===== src/rtl/serial_link_pkg.sv =====
// -----------------------------------------------------------------------------
// serial_link_pkg
// Shared definitions for both ends of the bit-serial link (piso_serializer on
// the transmit side, sipo_reg on the receive side).
//   - default word width and clocks-per-bit
//   - FSM state codes for the transmitter (IDLE / SHIFT)
//   - helper to size the per-bit tick counter
// -----------------------------------------------------------------------------
package serial_link_pkg;

    localparam int SERIAL_LINK_WIDTH        = 8;
    localparam int SERIAL_LINK_CLKS_PER_BIT = 1;

    // Transmitter FSM state codes, kept as plain constants so the encoding
    // is visible on the debug port without any enum casting.
    localparam logic [0:0] ST_IDLE  = 1'b0;
    localparam logic [0:0] ST_SHIFT = 1'b1;

    // Width of a modulo-clks counter; never narrower than one bit so that
    // clks == 1 still yields a legal (constant-zero) register.
    function automatic int tick_cnt_width(input int clks);
        return (clks > 1) ? $clog2(clks) : 1;
    endfunction

endpackage


===== src/rtl/bit_tick_gen.sv =====
// -----------------------------------------------------------------------------
// bit_tick_gen
// Modulo-CLKS_PER_BIT counter that marks the last clock of each serial bit.
// Ports:
//   clk     in  clock, rising edge
//   rst_n   in  synchronous active-low reset (count -> 0)
//   clear   in  synchronous restart of the count at 0 (beats enable)
//   enable  in  advance the count this cycle
//   tick    out high while the count sits on its final value
// -----------------------------------------------------------------------------
module bit_tick_gen
    import serial_link_pkg::*;
#(
    parameter int CLKS_PER_BIT = SERIAL_LINK_CLKS_PER_BIT
) (
    input  logic clk,
    input  logic rst_n,
    input  logic clear,
    input  logic enable,
    output logic tick
);

    localparam int            CW   = tick_cnt_width(CLKS_PER_BIT);
    localparam logic [CW-1:0] LAST = CW'(CLKS_PER_BIT - 1);

    logic [CW-1:0] cnt_q, cnt_d;

    always_comb begin
        cnt_d = cnt_q;
        if (clear) begin
            cnt_d = '0;
        end else if (enable) begin
            cnt_d = (cnt_q == LAST) ? '0 : cnt_q + CW'(1);
        end
    end

    always_ff @(posedge clk) begin
        if (!rst_n) begin
            cnt_q <= '0;
        end else begin
            cnt_q <= cnt_d;
        end
    end

    // With CLKS_PER_BIT == 1 the count is stuck at 0 == LAST, so tick is
    // permanently high; the caller qualifies it with its own state.
    assign tick = (cnt_q == LAST);

endmodule


===== src/rtl/piso_serializer.sv =====
// -----------------------------------------------------------------------------
// piso_serializer
// Parallel-in / serial-out transmitter. Accepts a WIDTH-bit word on a
// valid/ready handshake and sends it MSB first, one bit per CLKS_PER_BIT
// clocks, each bit marked by a one-cycle bit_valid strobe.
//
// Handshake: a word transfers on a rising edge where in_valid && in_ready
// && !abort. in_ready depends only on registered state, never on in_valid,
// and data_in is sampled only on that edge.
//
// Ports:
//   clk         in   clock, rising edge
//   rst_n       in   synchronous active-low reset
//   in_valid    in   data_in holds a word to send
//   data_in     in   parallel word [WIDTH-1:0]
//   in_ready    out  a word is accepted this cycle if in_valid is high
//   abort       in   synchronous flush of the frame in progress
//   bit_out     out  current serial bit (MSB of the shift register)
//   bit_valid   out  one-cycle strobe: sample bit_out now
//   busy        out  a frame is in progress
//   frame_done  out  one-cycle pulse on the strobe of the last bit
//   dbg_state   out  FSM state (ST_IDLE / ST_SHIFT)
// -----------------------------------------------------------------------------
module piso_serializer
    import serial_link_pkg::*;
#(
    parameter int WIDTH        = SERIAL_LINK_WIDTH,
    parameter int CLKS_PER_BIT = SERIAL_LINK_CLKS_PER_BIT
) (
    input  logic             clk,
    input  logic             rst_n,
    input  logic             in_valid,
    input  logic [WIDTH-1:0] data_in,
    output logic             in_ready,
    input  logic             abort,
    output logic             bit_out,
    output logic             bit_valid,
    output logic             busy,
    output logic             frame_done,
    output logic             dbg_state
);

    generate
        if (WIDTH < 2) begin : g_bad_width
            $error("piso_serializer: WIDTH must be >= 2");
        end
        if (CLKS_PER_BIT < 1) begin : g_bad_clks
            $error("piso_serializer: CLKS_PER_BIT must be >= 1");
        end
    endgenerate

    localparam int            BW        = $clog2(WIDTH + 1);
    localparam logic [BW-1:0] BITS_FULL = BW'(WIDTH);
    localparam logic [BW-1:0] BITS_ONE  = BW'(1);

    logic [0:0]       state_q, state_d;
    logic [WIDTH-1:0] sreg_q, sreg_d;
    logic [BW-1:0]    bits_left_q, bits_left_d;

    logic tick;
    logic strobe;
    logic last_bit;
    logic accept;

    // Decoded from registered state only.
    assign strobe   = (state_q == ST_SHIFT) && tick;
    assign last_bit = strobe && (bits_left_q == BITS_ONE);
    assign accept   = in_valid && in_ready && !abort;

    assign bit_out    = sreg_q[WIDTH-1];
    assign busy       = (state_q == ST_SHIFT);
    assign bit_valid  = strobe;
    assign frame_done = last_bit;
    // Ready also on the last strobe so a new word can follow with no gap.
    assign in_ready   = (state_q == ST_IDLE) || last_bit;
    assign dbg_state  = state_q;

    // Restarting the bit timer on a load aligns the first strobe to
    // CLKS_PER_BIT clocks after the handshake edge.
    bit_tick_gen #(
        .CLKS_PER_BIT(CLKS_PER_BIT)
    ) u_tick (
        .clk    (clk),
        .rst_n  (rst_n),
        .clear  (abort || accept),
        .enable (state_q == ST_SHIFT),
        .tick   (tick)
    );

    // Priority: abort > load > shift. A load on the last-bit edge overrides
    // the return to IDLE.
    always_comb begin
        state_d     = state_q;
        sreg_d      = sreg_q;
        bits_left_d = bits_left_q;
        if (abort) begin
            state_d     = ST_IDLE;
            sreg_d      = '0;
            bits_left_d = '0;
        end else if (accept) begin
            state_d     = ST_SHIFT;
            sreg_d      = data_in;
            bits_left_d = BITS_FULL;
        end else if (strobe) begin
            sreg_d      = {sreg_q[WIDTH-2:0], 1'b0};
            bits_left_d = bits_left_q - BITS_ONE;
            if (last_bit) begin
                state_d = ST_IDLE;
            end
        end
    end

    always_ff @(posedge clk) begin
        if (!rst_n) begin
            state_q     <= ST_IDLE;
            sreg_q      <= '0;
            bits_left_q <= '0;
        end else begin
            state_q     <= state_d;
            sreg_q      <= sreg_d;
            bits_left_q <= bits_left_d;
        end
    end

endmodule


===== config.mk =====
export PLATFORM = ihp-sg13g2
export DESIGN_NAME = piso_serializer
export DESIGN_NICKNAME = d
export VERILOG_FILES = /design/src/rtl/serial_link_pkg.sv /design/src/rtl/bit_tick_gen.sv /design/src/rtl/piso_serializer.sv
export SDC_FILE = /design/constraint.sdc
export NUM_CORES = 1
export LEC_CHECK = 0
export ABC_AREA = 1
export BUFFER_PORTS_ARGS = -buffer_cell sg13g2_buf_4
export CAP_MARGIN = 15
export CORE_AREA = 24 24 87 90
export DETAILED_ROUTE_END_ITERATION = 10
export DIE_AREA = 0 0 111 114
export PLACE_DENSITY = 0.53
export SKIP_LAST_GASP = 1
export SLEW_MARGIN = 40
export SYNTH_ARGS = -nofsm -noshare
export SYNTH_HDL_FRONTEND = slang
export SYNTH_HIERARCHICAL = 1
export SYNTH_SLANG_ARGS = --single-unit
export TNS_END_PERCENT = 50

===== constraint.sdc =====
create_clock -name clk -period 1.4 [get_ports clk]
set_clock_uncertainty 0.2 [all_clocks]
set_input_delay 0.14 -clock clk [delete_from_list [all_inputs] [get_ports clk]]
set_output_delay 0.14 -clock clk [all_outputs]
set_load 0.005 [all_outputs]

==> results of run 1 <==
tightest hold or removal path, stage by stage:
cell and delay, ps:
buf_4 60, inv_1 30, nand4_1 40, nand2_1 50, a21oi_1 60
power by group:
part | internal, W | total (W) | switching (W)
clock network | 0.0000454 | 0.000126 | 0.0000801
registers | 0.000509 | 0.000513 | 0.00000387
logic | 0.0000380 | 0.0000766 | 0.0000386
final cells by class:
cell class	count	area [sq um]	share of cell area, %
Clock buffer	3	27.2	1.53
Multi-Input combinational cell	67	579	32.6
Tie cell	14	102	5.73
Timing Repair Buffer	29	354	19.9
Inverter	12	68.9	3.89
Clock inverter	1	5.44	0.307
Sequential cell	13	639	36.0
registers in the layout (all words and copies together) (netlist names):
signal       cells
busy             1
sreg_q           8
bits_left_q      4
layer usage:
metal | wire length, um | share of wire (%) | up-vias
Metal1 | - | - | 392
Metal4 | 39 | 1.4 | 0
Metal2 | 1630 | 60 | 276
Metal5 | 0 | 0 | -
Metal3 | 1060 | 39 | 6
path summary, 6_finish.rpt:
check,end,from,cells after the start,slack (ps)
hold / removal,sreg_q[3],data_in[3],5,60
setup reg to reg,sreg_q[2],busy,9,160
hold reg to reg,bits_left_q[2],bits_left_q[2],2,110
setup / recovery,sreg_q[2],busy,9,160
metrics by stage:
stage                     std cells  instance area [sq um]  setup WS, ps  utilization (%)  power (W)
after detailed placement        133                   1700           136             44.8   0.000597
after global routing            139                   1770          15.7             46.7   0.000748
final                           139                   1770           158             46.7   0.000715
after global placement          133                   1700           162             44.8   0.000597
after CTS                       139                   1770          33.7             46.5   0.000724
after floorplan                 114                   1470           262                -   0.000566
timing repair:
item,in CTS,in global routing
hold endpoints to repair,2,0
resized for setup,0,3
hold buffers,2,0
setup endpoints to repair,0,8
==> out/summary.txt, run 1 <==
DRT Pass-1 Iters: 4
vias per cell: 4.85
commonest non-fill, non-tap cell in the layout: nand2_1
first-pass GRT wire length: 4640 um
CTS tree: built
most frequent cells in the layout: nand2_1 (28), buf_4 (17), tiehi (14)
layout cell share with drive strength beyond 1: 20.1%
critical path required time: 1270 ps
Nets: 152
Tot GR Track Use: 3.43%
max-fanout violation count: 0
fmax: 805 MHz
core area: 0.00380 sq mm
total grt overflow: 0
Worst Tran Pin Value: 183 ps
clk slew on worst S/H paths: 80 ps
Clock Sinks: 13
H-Tree Depth: 1
PwrDens: 403 mW/mm^2
endpoints failing setup: 0
Syn Area/Cell: 13.6 sq um
global routing usage on Metal2: 9.29%
CP top delay family: simple AND/OR/NAND/NOR gates
clock root cell: buf_2
final hold slack: 57.7 ps
Synth Instances: 102
Ys Warns: 4
Die Area: 0.0127 sq mm
clock latency at the later pin of the worst-skew pair: 180 ps
critical path peak fanout: 8
most frequent cell on the critical path: nand2_2
Worst setup EP type: register
Layout area overhead: 28.3%
# Max-Cap Violations: 0
drt total wl: 2730 um
Metal3 Resource Use GR: 5.00%
vias in the first global route: 756
Final Hold Fails: 0
Die X: 111 um
most used routing layer: Metal2
peak supply drop: 0.00213 V
CP cell instances: nand2_2 > nor2_2 > nand2_2 > nand2_2 > nand3_1 > buf_1 > buf_1 > nand3_1 > a21oi_1
CP Class: register to register
Max Slew Vio Count: 0
Starting DRT DRC Count: 53
Die Ht: 114 um
TritonCTS Buffers: 3
initial antenna violation count: 0
drt wl/cell: 19.6 um
Post-Syn Area: 0.00138 sq mm
P_leak: 131 nW
Clock Path Buffers: 2
hpwl dp: 2210 um
number of port buffers: 17
# IOs: 18
setup_tns: 0 ps
Max-Slew Margin vs Limit: 92.7%
largest net degree at the start of global routing: 9
Well Taps: 0
Global Route Metal4 Usage: 0%
Worst Setup Start Kind: register
number of antenna diodes: 0
Critical path buffers and inverters: 2
routability cong.: 0.469
# DRC: 0
slowest library cell on the worst path: dfrbpq_2
critical path arrival: 1120 ps
postcts setup bufs: 0
status: finished, final reports clean
Final ANT Viol Nets: 0
Initial Utilization: 36.4%
Worst path max stage delay: 230 ps
Period minus WS final: 1240 ps
Hold Path Class: primary input to register
RSZ-0062 raised after global routing: false
Period Utilization, post-route: 88.7%
fill count: 250
Cell Rows: 16
Via Count: 674
No activity file was read; power rests on OpenSTA's default activity.
==> run 2: changes to the inputs <==
--- a/config.mk
+++ b/config.mk
@@ -6,12 +6,15 @@
 export NUM_CORES = 1
 export LEC_CHECK = 0
 export ABC_AREA = 1
+export ABC_CLOCK_PERIOD_IN_PS = 1400
 export BUFFER_PORTS_ARGS = -buffer_cell sg13g2_buf_4
 export CAP_MARGIN = 15
+export CELL_PAD_IN_SITES_DETAIL_PLACEMENT = 1
+export CELL_PAD_IN_SITES_GLOBAL_PLACEMENT = 1
 export CORE_AREA = 24 24 87 90
 export DETAILED_ROUTE_END_ITERATION = 10
 export DIE_AREA = 0 0 111 114
-export PLACE_DENSITY = 0.53
+export PLACE_DENSITY = 0.68
 export SKIP_LAST_GASP = 1
 export SLEW_MARGIN = 40
 export SYNTH_ARGS = -nofsm -noshare
==> run 2 against run 1 <==
Against the previous run: flip-flop and latch count did not move; design area rose by 1.6%; core utilization rose by 0.76 points; sequential share of layout area fell by 0.58 points; global-route usage rose by 0.20 points; via count rose by 11%; first-iteration DRC count rose by 60%; power rose by 1.6%; routed wire length rose by 15%; die area did not move; final cell count rose by 2.9%; clock power rose by 6%; critical endpoint is now in_ready; highest routed layer unchanged.
==> out/summary.txt, run 2 (same netlist as run 1, synthesis figures left out) <==
drt wl/cell: 21.9 um (was 19.6 um)
Starting DRT DRC Count: 85 (was 53)
fmax: 776 MHz (was 805 MHz)
critical path required time: 1060 ps (was 1270 ps)
Tot GR Track Use: 3.62% (was 3.43%)
vias per cell: 5.24 (was 4.85)
Final ANT Viol Nets: 0 (unchanged)
most frequent cells in the layout: nand2_1 (28), buf_4 (17), tiehi (14) (unchanged)
CP Depth: 7 (was 9)
max FFs per register: 8 (unchanged)
endpoints failing setup: 0 (unchanged)
PwrDens: 403 mW/mm^2 (about the same)
final hold slack: 53.6 ps (was 57.7 ps)
Well Taps: 0 (unchanged)
Worst setup EP type: output pin (was register)
Max-Slew Margin vs Limit: 92.6% (was 92.7%)
worst slack at placement: 138 ps (was 136 ps)
CP cell instances: inv_2 > nand2_1 > nor2_2 > nand2_2 > nand2_2 > buf_1 > buf_4 (was nand2_2 > nor2_2 > nand2_2 > nand2_2 > nand3_1 > buf_1 > buf_1 > nand3_1 > a21oi_1)
largest net degree at the start of global routing: 9 (unchanged)
most frequent cell on the critical path: nand2_2 (unchanged)
Period Utilization, post-route: 92.0% (was 88.7%)
routability cong.: 0.481 (was 0.469)
Worst Slack Setup Final: 112 ps (was 158 ps)
vias in the first global route: 780 (was 756)
Critical path buffers and inverters: 3 (was 2)
critical path peak fanout: 6 (was 8)
Via Count: 750 (was 674)
Die Ht: 114 um (unchanged)
first-pass GRT wire length: 4910 um (was 4640 um)
CP Class: register to output pin (was register to register)
Nets: 156 (was 152)
hpwl dp: 2420 um (was 2210 um)
Final Hold Fails: 0 (unchanged)
Die Area: 0.0127 sq mm (unchanged)
Worst Setup Start Kind: register (unchanged)
number of antenna diodes: 0 (unchanged)
max-fanout violation count: 0 (unchanged)
clock root cell: buf_2 (unchanged)
status: finished, final reports clean (unchanged)
Max Slew Vio Count: 0 (unchanged)
CTS tree: built (unchanged)
critical path arrival: 950 ps (was 1120 ps)
peak supply drop: 0.00347 V (was 0.00213 V)
Clock Path Buffers: 2 (unchanged)
Worst path max stage delay: 210 ps (was 230 ps)
commonest non-fill, non-tap cell in the layout: nand2_1 (unchanged)
placed cell area: 0.00169 sq mm (was 0.00170 sq mm)
Die X: 111 um (unchanged)
number of port buffers: 17 (unchanged)
H-Tree Depth: 1 (unchanged)
Clock Sinks: 13 (unchanged)
setup_tns: 0 ps (unchanged)
drt total wl: 3140 um (was 2730 um)
initial antenna violation count: 0 (unchanged)
Reg with most FFs: sreg_q (unchanged)
Period minus WS final: 1290 ps (was 1240 ps)
clk slew on worst S/H paths: 90 ps (was 80 ps)
Worst Tran Pin Value: 185 ps (was 183 ps)
fill count: 282 (was 250)
# IOs: 18 (unchanged)
Reg2Reg Depth: 10 (was 9)
Initial Utilization: 36.4% (unchanged)
clock latency at the later pin of the worst-skew pair: 190 ps (was 180 ps)
layout cell share with drive strength beyond 1: 19.6% (was 20.1%)
P_leak: 118 nW (was 131 nW)
core area: 0.00380 sq mm (unchanged)
total grt overflow: 0 (unchanged)
DRT Pass-1 Iters: 4 (unchanged)
Hold Crit Depth: 4 (was 5)
Layout area overhead: 30.4% (was 28.3%)
Design Power: 0.000727 W (was 0.000715 W)
Hold Path Class: primary input to register (unchanged)
TritonCTS Buffers: 3 (unchanged)
slowest library cell on the worst path: dfrbpq_2 (unchanged)
CP top delay family: buffers and inverters (was simple AND/OR/NAND/NOR gates)
Cell Rows: 16 (unchanged)
# Max-Cap Violations: 0 (unchanged)
# DRC: 0 (unchanged)
final instance area: 0.00180 sq mm (was 0.00177 sq mm)
==> run 2: per-layer routing <==
metal / track usage [%] / routed length [um]
Metal5: 0 / 0
Metal3: 5.00 / 1250
Metal4: 0 / 57
Metal2: 10.2 / 1830
==> run 2: metrics by stage <==
| step | utilization (%) | cells |
|---|---|---|
| after floorplan | - | 114 |
| after global placement | 44.4 | 131 |
| after detailed placement | 44.4 | 131 |
| after CTS | 46.1 | 137 |
| after global routing | 47.4 | 143 |
| final | 47.4 | 143 |
==> run 2: final cells by class <==
class	count	area (sq um)	share of cell area, %
clock buffers	3	27.2	1.51
tie cells	14	102	5.63
multi-input cells	67	579	32.1
inverters	12	67.1	3.72
clock inverters	1	5.44	0.302
flip-flops and latches	13	639	35.4
repair buffers	33	385	21.3
==> run 2: worst paths after layout <==
check / startpoint / to / slack [ps]
worst max-delay path: bits_left_q[3] / in_ready / 110
worst min-delay path: abort / bits_left_q[3] / 50
worst max register to register: bits_left_q[3] / sreg_q[1] / 110
worst min register to register: sreg_q[1] / sreg_q[1] / 130
==> run 2: report_power, final <==
part / internal (W) / total [W] / switching (W)
sequential: 0.000508 / 0.000512 / 0.00000349
combinational: 0.0000397 / 0.0000821 / 0.0000423
clock: 0.0000456 / 0.000133 / 0.0000872
==> run 2: worst reg2reg max path, delay by kind of cell, from the launching register on <==
| kind | cells | stage delay (ps) |
|---|---|---|
| AOI/OAI and AO/OA | 1 | 70 |
| DFF | 1 | 210 |
| buffers and inverters | 2 | 190 |
| and+or+nand+nor | 7 | 480 |
==> run 2: repair_timing <==
| item | in CTS | in global routing |
|---|---|---|
| resized for setup | 0 | 3 |
| setup endpoints to repair | 0 | 9 |
| setup buffers | 0 | 6 |
| endpoints found under the hold margin | 3 | 0 |
| hold buffers | 2 | 0 |
==> run 3: changes to the inputs <==
--- a/config.mk
+++ b/config.mk
@@ -6,7 +6,7 @@
 export NUM_CORES = 1
 export LEC_CHECK = 0
 export ABC_AREA = 1
-export ABC_CLOCK_PERIOD_IN_PS = 1400
+export ABC_CLOCK_PERIOD_IN_PS = 1200
 export BUFFER_PORTS_ARGS = -buffer_cell sg13g2_buf_4
 export CAP_MARGIN = 15
 export CELL_PAD_IN_SITES_DETAIL_PLACEMENT = 1
@@ -14,6 +14,7 @@
 export CORE_AREA = 24 24 87 90
 export DETAILED_ROUTE_END_ITERATION = 10
 export DIE_AREA = 0 0 111 114
+export GPL_ROUTABILITY_DRIVEN = 0
 export PLACE_DENSITY = 0.68
 export SKIP_LAST_GASP = 1
 export SLEW_MARGIN = 40
==> constraint.sdc (replaced) <==
create_clock -name clk -period 1.2 [get_ports clk]
set_clock_uncertainty 0.2 [all_clocks]
set_input_delay 0.12 -clock clk [delete_from_list [all_inputs] [get_ports clk]]
set_output_delay 0.12 -clock clk [all_outputs]
set_load 0.02 [all_outputs]
==> run 3 against run 2 <==
Against the previous run: the flow now finishes with violations (negative setup slack); clock power is 20% higher; global-route usage increased by 0.36 points; clock-buffer cell count did not move; register-to-register slack worse by 150 ps; power up 19%; design area up 4.7%; critical path type is now register to register; critical endpoint is now sreg_q[0]; largest cell class unchanged; largest power group unchanged.
==> out/summary.txt, run 3 (same netlist as run 1, synthesis figures left out) <==
commonest non-fill, non-tap cell in the layout: nand2_1 (unchanged)
number of port buffers: 17 (unchanged)
Pint: 0.000696 W (was 0.000593 W)
Net Sw Frac: 19.3% (was 18.3%)
Clk network pwr share: 18.5% (was 18.3%)
final instance area: 0.00189 sq mm (was 0.00180 sq mm)
Design Power: 0.000863 W (was 0.000727 W)
Max-Slew Margin vs Limit: 93.3% (was 92.6%)
Sw Pwr: 0.000167 W (was 0.000133 W)
vias in the first global route: 828 (was 780)
Reg with most FFs: sreg_q (unchanged)
TritonCTS Buffers: 3 (unchanged)
peak supply drop: 0.00301 V (was 0.00347 V)
fill count: 284 (was 282)
FF+latch area: 640 sq um (was 639 sq um)
H-Tree Depth: 1 (unchanged)
clk slew on worst S/H paths: 90 ps (about the same)
first-pass GRT wire length: 5400 um (was 4910 um)
Clock Path Buffers: 2 (unchanged)
setup_tns: -93.0 ps (was 0 ps)
status: finished, violations left (was finished, final reports clean)
Cell Rows: 16 (unchanged)
Period minus WS final: 1230 ps
CP Class: register to register (was register to output pin)
fmax: 810 MHz
drt total wl: 3360 um (was 3140 um)
critical path required time: 1060 ps (about the same)
placed cell area: 0.00174 sq mm (was 0.00169 sq mm)
Worst Slack Setup Final: -34.4 ps (was 112 ps)
# Max-Cap Violations: 0 (unchanged)
total grt overflow: 0 (unchanged)
Final Hold Fails: 0 (unchanged)
Max Slew Vio Count: 0 (unchanged)
most frequent cells in the layout: nand2_1 (23), buf_4 (18), tiehi (14), buf_1 (14) (was nand2_1 (28), buf_4 (17), tiehi (14))
Nets: 161 (was 156)
clock latency at the later pin of the worst-skew pair: 190 ps (about the same)
final hold slack: 21.1 ps (was 53.6 ps)
largest net degree at the start of global routing: 9 (unchanged)
failing checks: negative setup slack
Die X: 111 um (unchanged)
footprint of the multi-input gates: 617 sq um (was 579 sq um)
Well Taps: 0 (unchanged)
number of antenna diodes: 0 (unchanged)
Hold Path Class: primary input to register (unchanged)
Die Ht: 114 um (unchanged)
Clock Sinks: 13 (unchanged)
Starting DRT DRC Count: 47 (was 85)
layout cell share with drive strength beyond 1: 29.1% (was 19.6%)
PwrDens: 457 mW/mm^2 (was 403 mW/mm^2)
# IOs: 18 (unchanged)
endpoints failing setup: 7 (was 0)
Tot GR Track Use: 3.99% (was 3.62%)
critical path arrival: 1100 ps (was 950 ps)
max FFs per register: 8 (unchanged)
max-fanout violation count: 0 (unchanged)
Die Area: 0.0127 sq mm (unchanged)
final core area utilization: 49.7% (was 47.4%)
# DRC: 0 (unchanged)
P_leak: 113 nW (was 118 nW)
drt wl/cell: 22.7 um (was 21.9 um)
clock root cell: buf_2 (unchanged)
Initial Utilization: 36.4% (unchanged)
critical path peak fanout: 6 (unchanged)
hpwl dp: 2580 um (was 2420 um)
core area: 0.00380 sq mm (unchanged)
Combinational Power Share: 12.4% (was 11.3%)
RSZ-0062 raised after global routing: true
Hold Crit Depth: 4 (unchanged)
Layout area overhead: 36.6% (was 30.4%)
initial antenna violation count: 0 (unchanged)
Worst Tran Pin Value: 169 ps (was 185 ps)
Final ANT Viol Nets: 0 (unchanged)
Via Count: 766 (was 750)
DRT Pass-1 Iters: 4 (unchanged)
Worst Setup Start Kind: register (unchanged)
CTS tree: built (unchanged)
Reg2Reg Depth: 8 (was 10)
Period Utilization, post-route: 103%
Seq pwr share: 69.1% (was 70.4%)
Worst setup EP type: register (was output pin)
vias per cell: 5.18 (was 5.24)
-- run 3: final cells by class --
type	count	area share, %
inverters	12	3.84
tie cells	14	5.38
clock buffers	3	1.44
clock inverters	1	0.288
multi-input cells	67	32.7
flip-flops and latches	13	33.9
repair buffers	38	22.5
-- run 3: stage by stage --
step	std cells	worst slack, ps
floorplan	114	53.9
global placement	136	50.1
detailed placement	136	-7.86
CTS	148	-18.0
global route	148	-86.9
finish	148	-34.4
-- run 3: metal layers --
layer / up-vias / routed length [um] / share of wire (%) / global-route usage (%)
Metal5: - / 0 / 0 / 0
Metal4: 0 / 61 / 1.8 / 0
Metal3: 15 / 1300 / 39 / 5.51
Metal2: 338 / 2000 / 60 / 11.2
Metal1: 413 / - / - / -
-- run 3: worst paths after layout --
path | endpoint | start | slack [ps]
hold reg to reg | sreg_q[7] | sreg_q[7] | 120
setup / recovery | sreg_q[0] | bits_left_q[0] | -30
hold / removal | bits_left_q[0] | rst_n | 20
setup reg to reg | sreg_q[0] | bits_left_q[0] | -30
-- run 3: power groups by stage --
stage                     registers, W  clock network, W  logic [W]
after floorplan               0.000612                 0  0.0000524
final                         0.000596          0.000159   0.000107
after global placement        0.000611                 0  0.0000935
after detailed placement      0.000611                 0  0.0000955
after global routing          0.000595          0.000178   0.000120
after CTS                     0.000596          0.000159   0.000105
-- run 3: critical path, stage by stage (launching register included) --
cell and delay [ps]:
dfrbpq_2 220, nand2_2 60, nor2_2 70, nand2_2 60, nand2_2 50, nand3_1 140, buf_2 140, nand2b_1 90
a21oi_1 80
-- run 3: timing repair --
action	CTS	global route
pin swaps	3	3
hold endpoints to repair	1	0
hold buffers	1	0
setup buffers	7	0
endpoints found under the setup margin	9	15
gates resized for setup	10	5
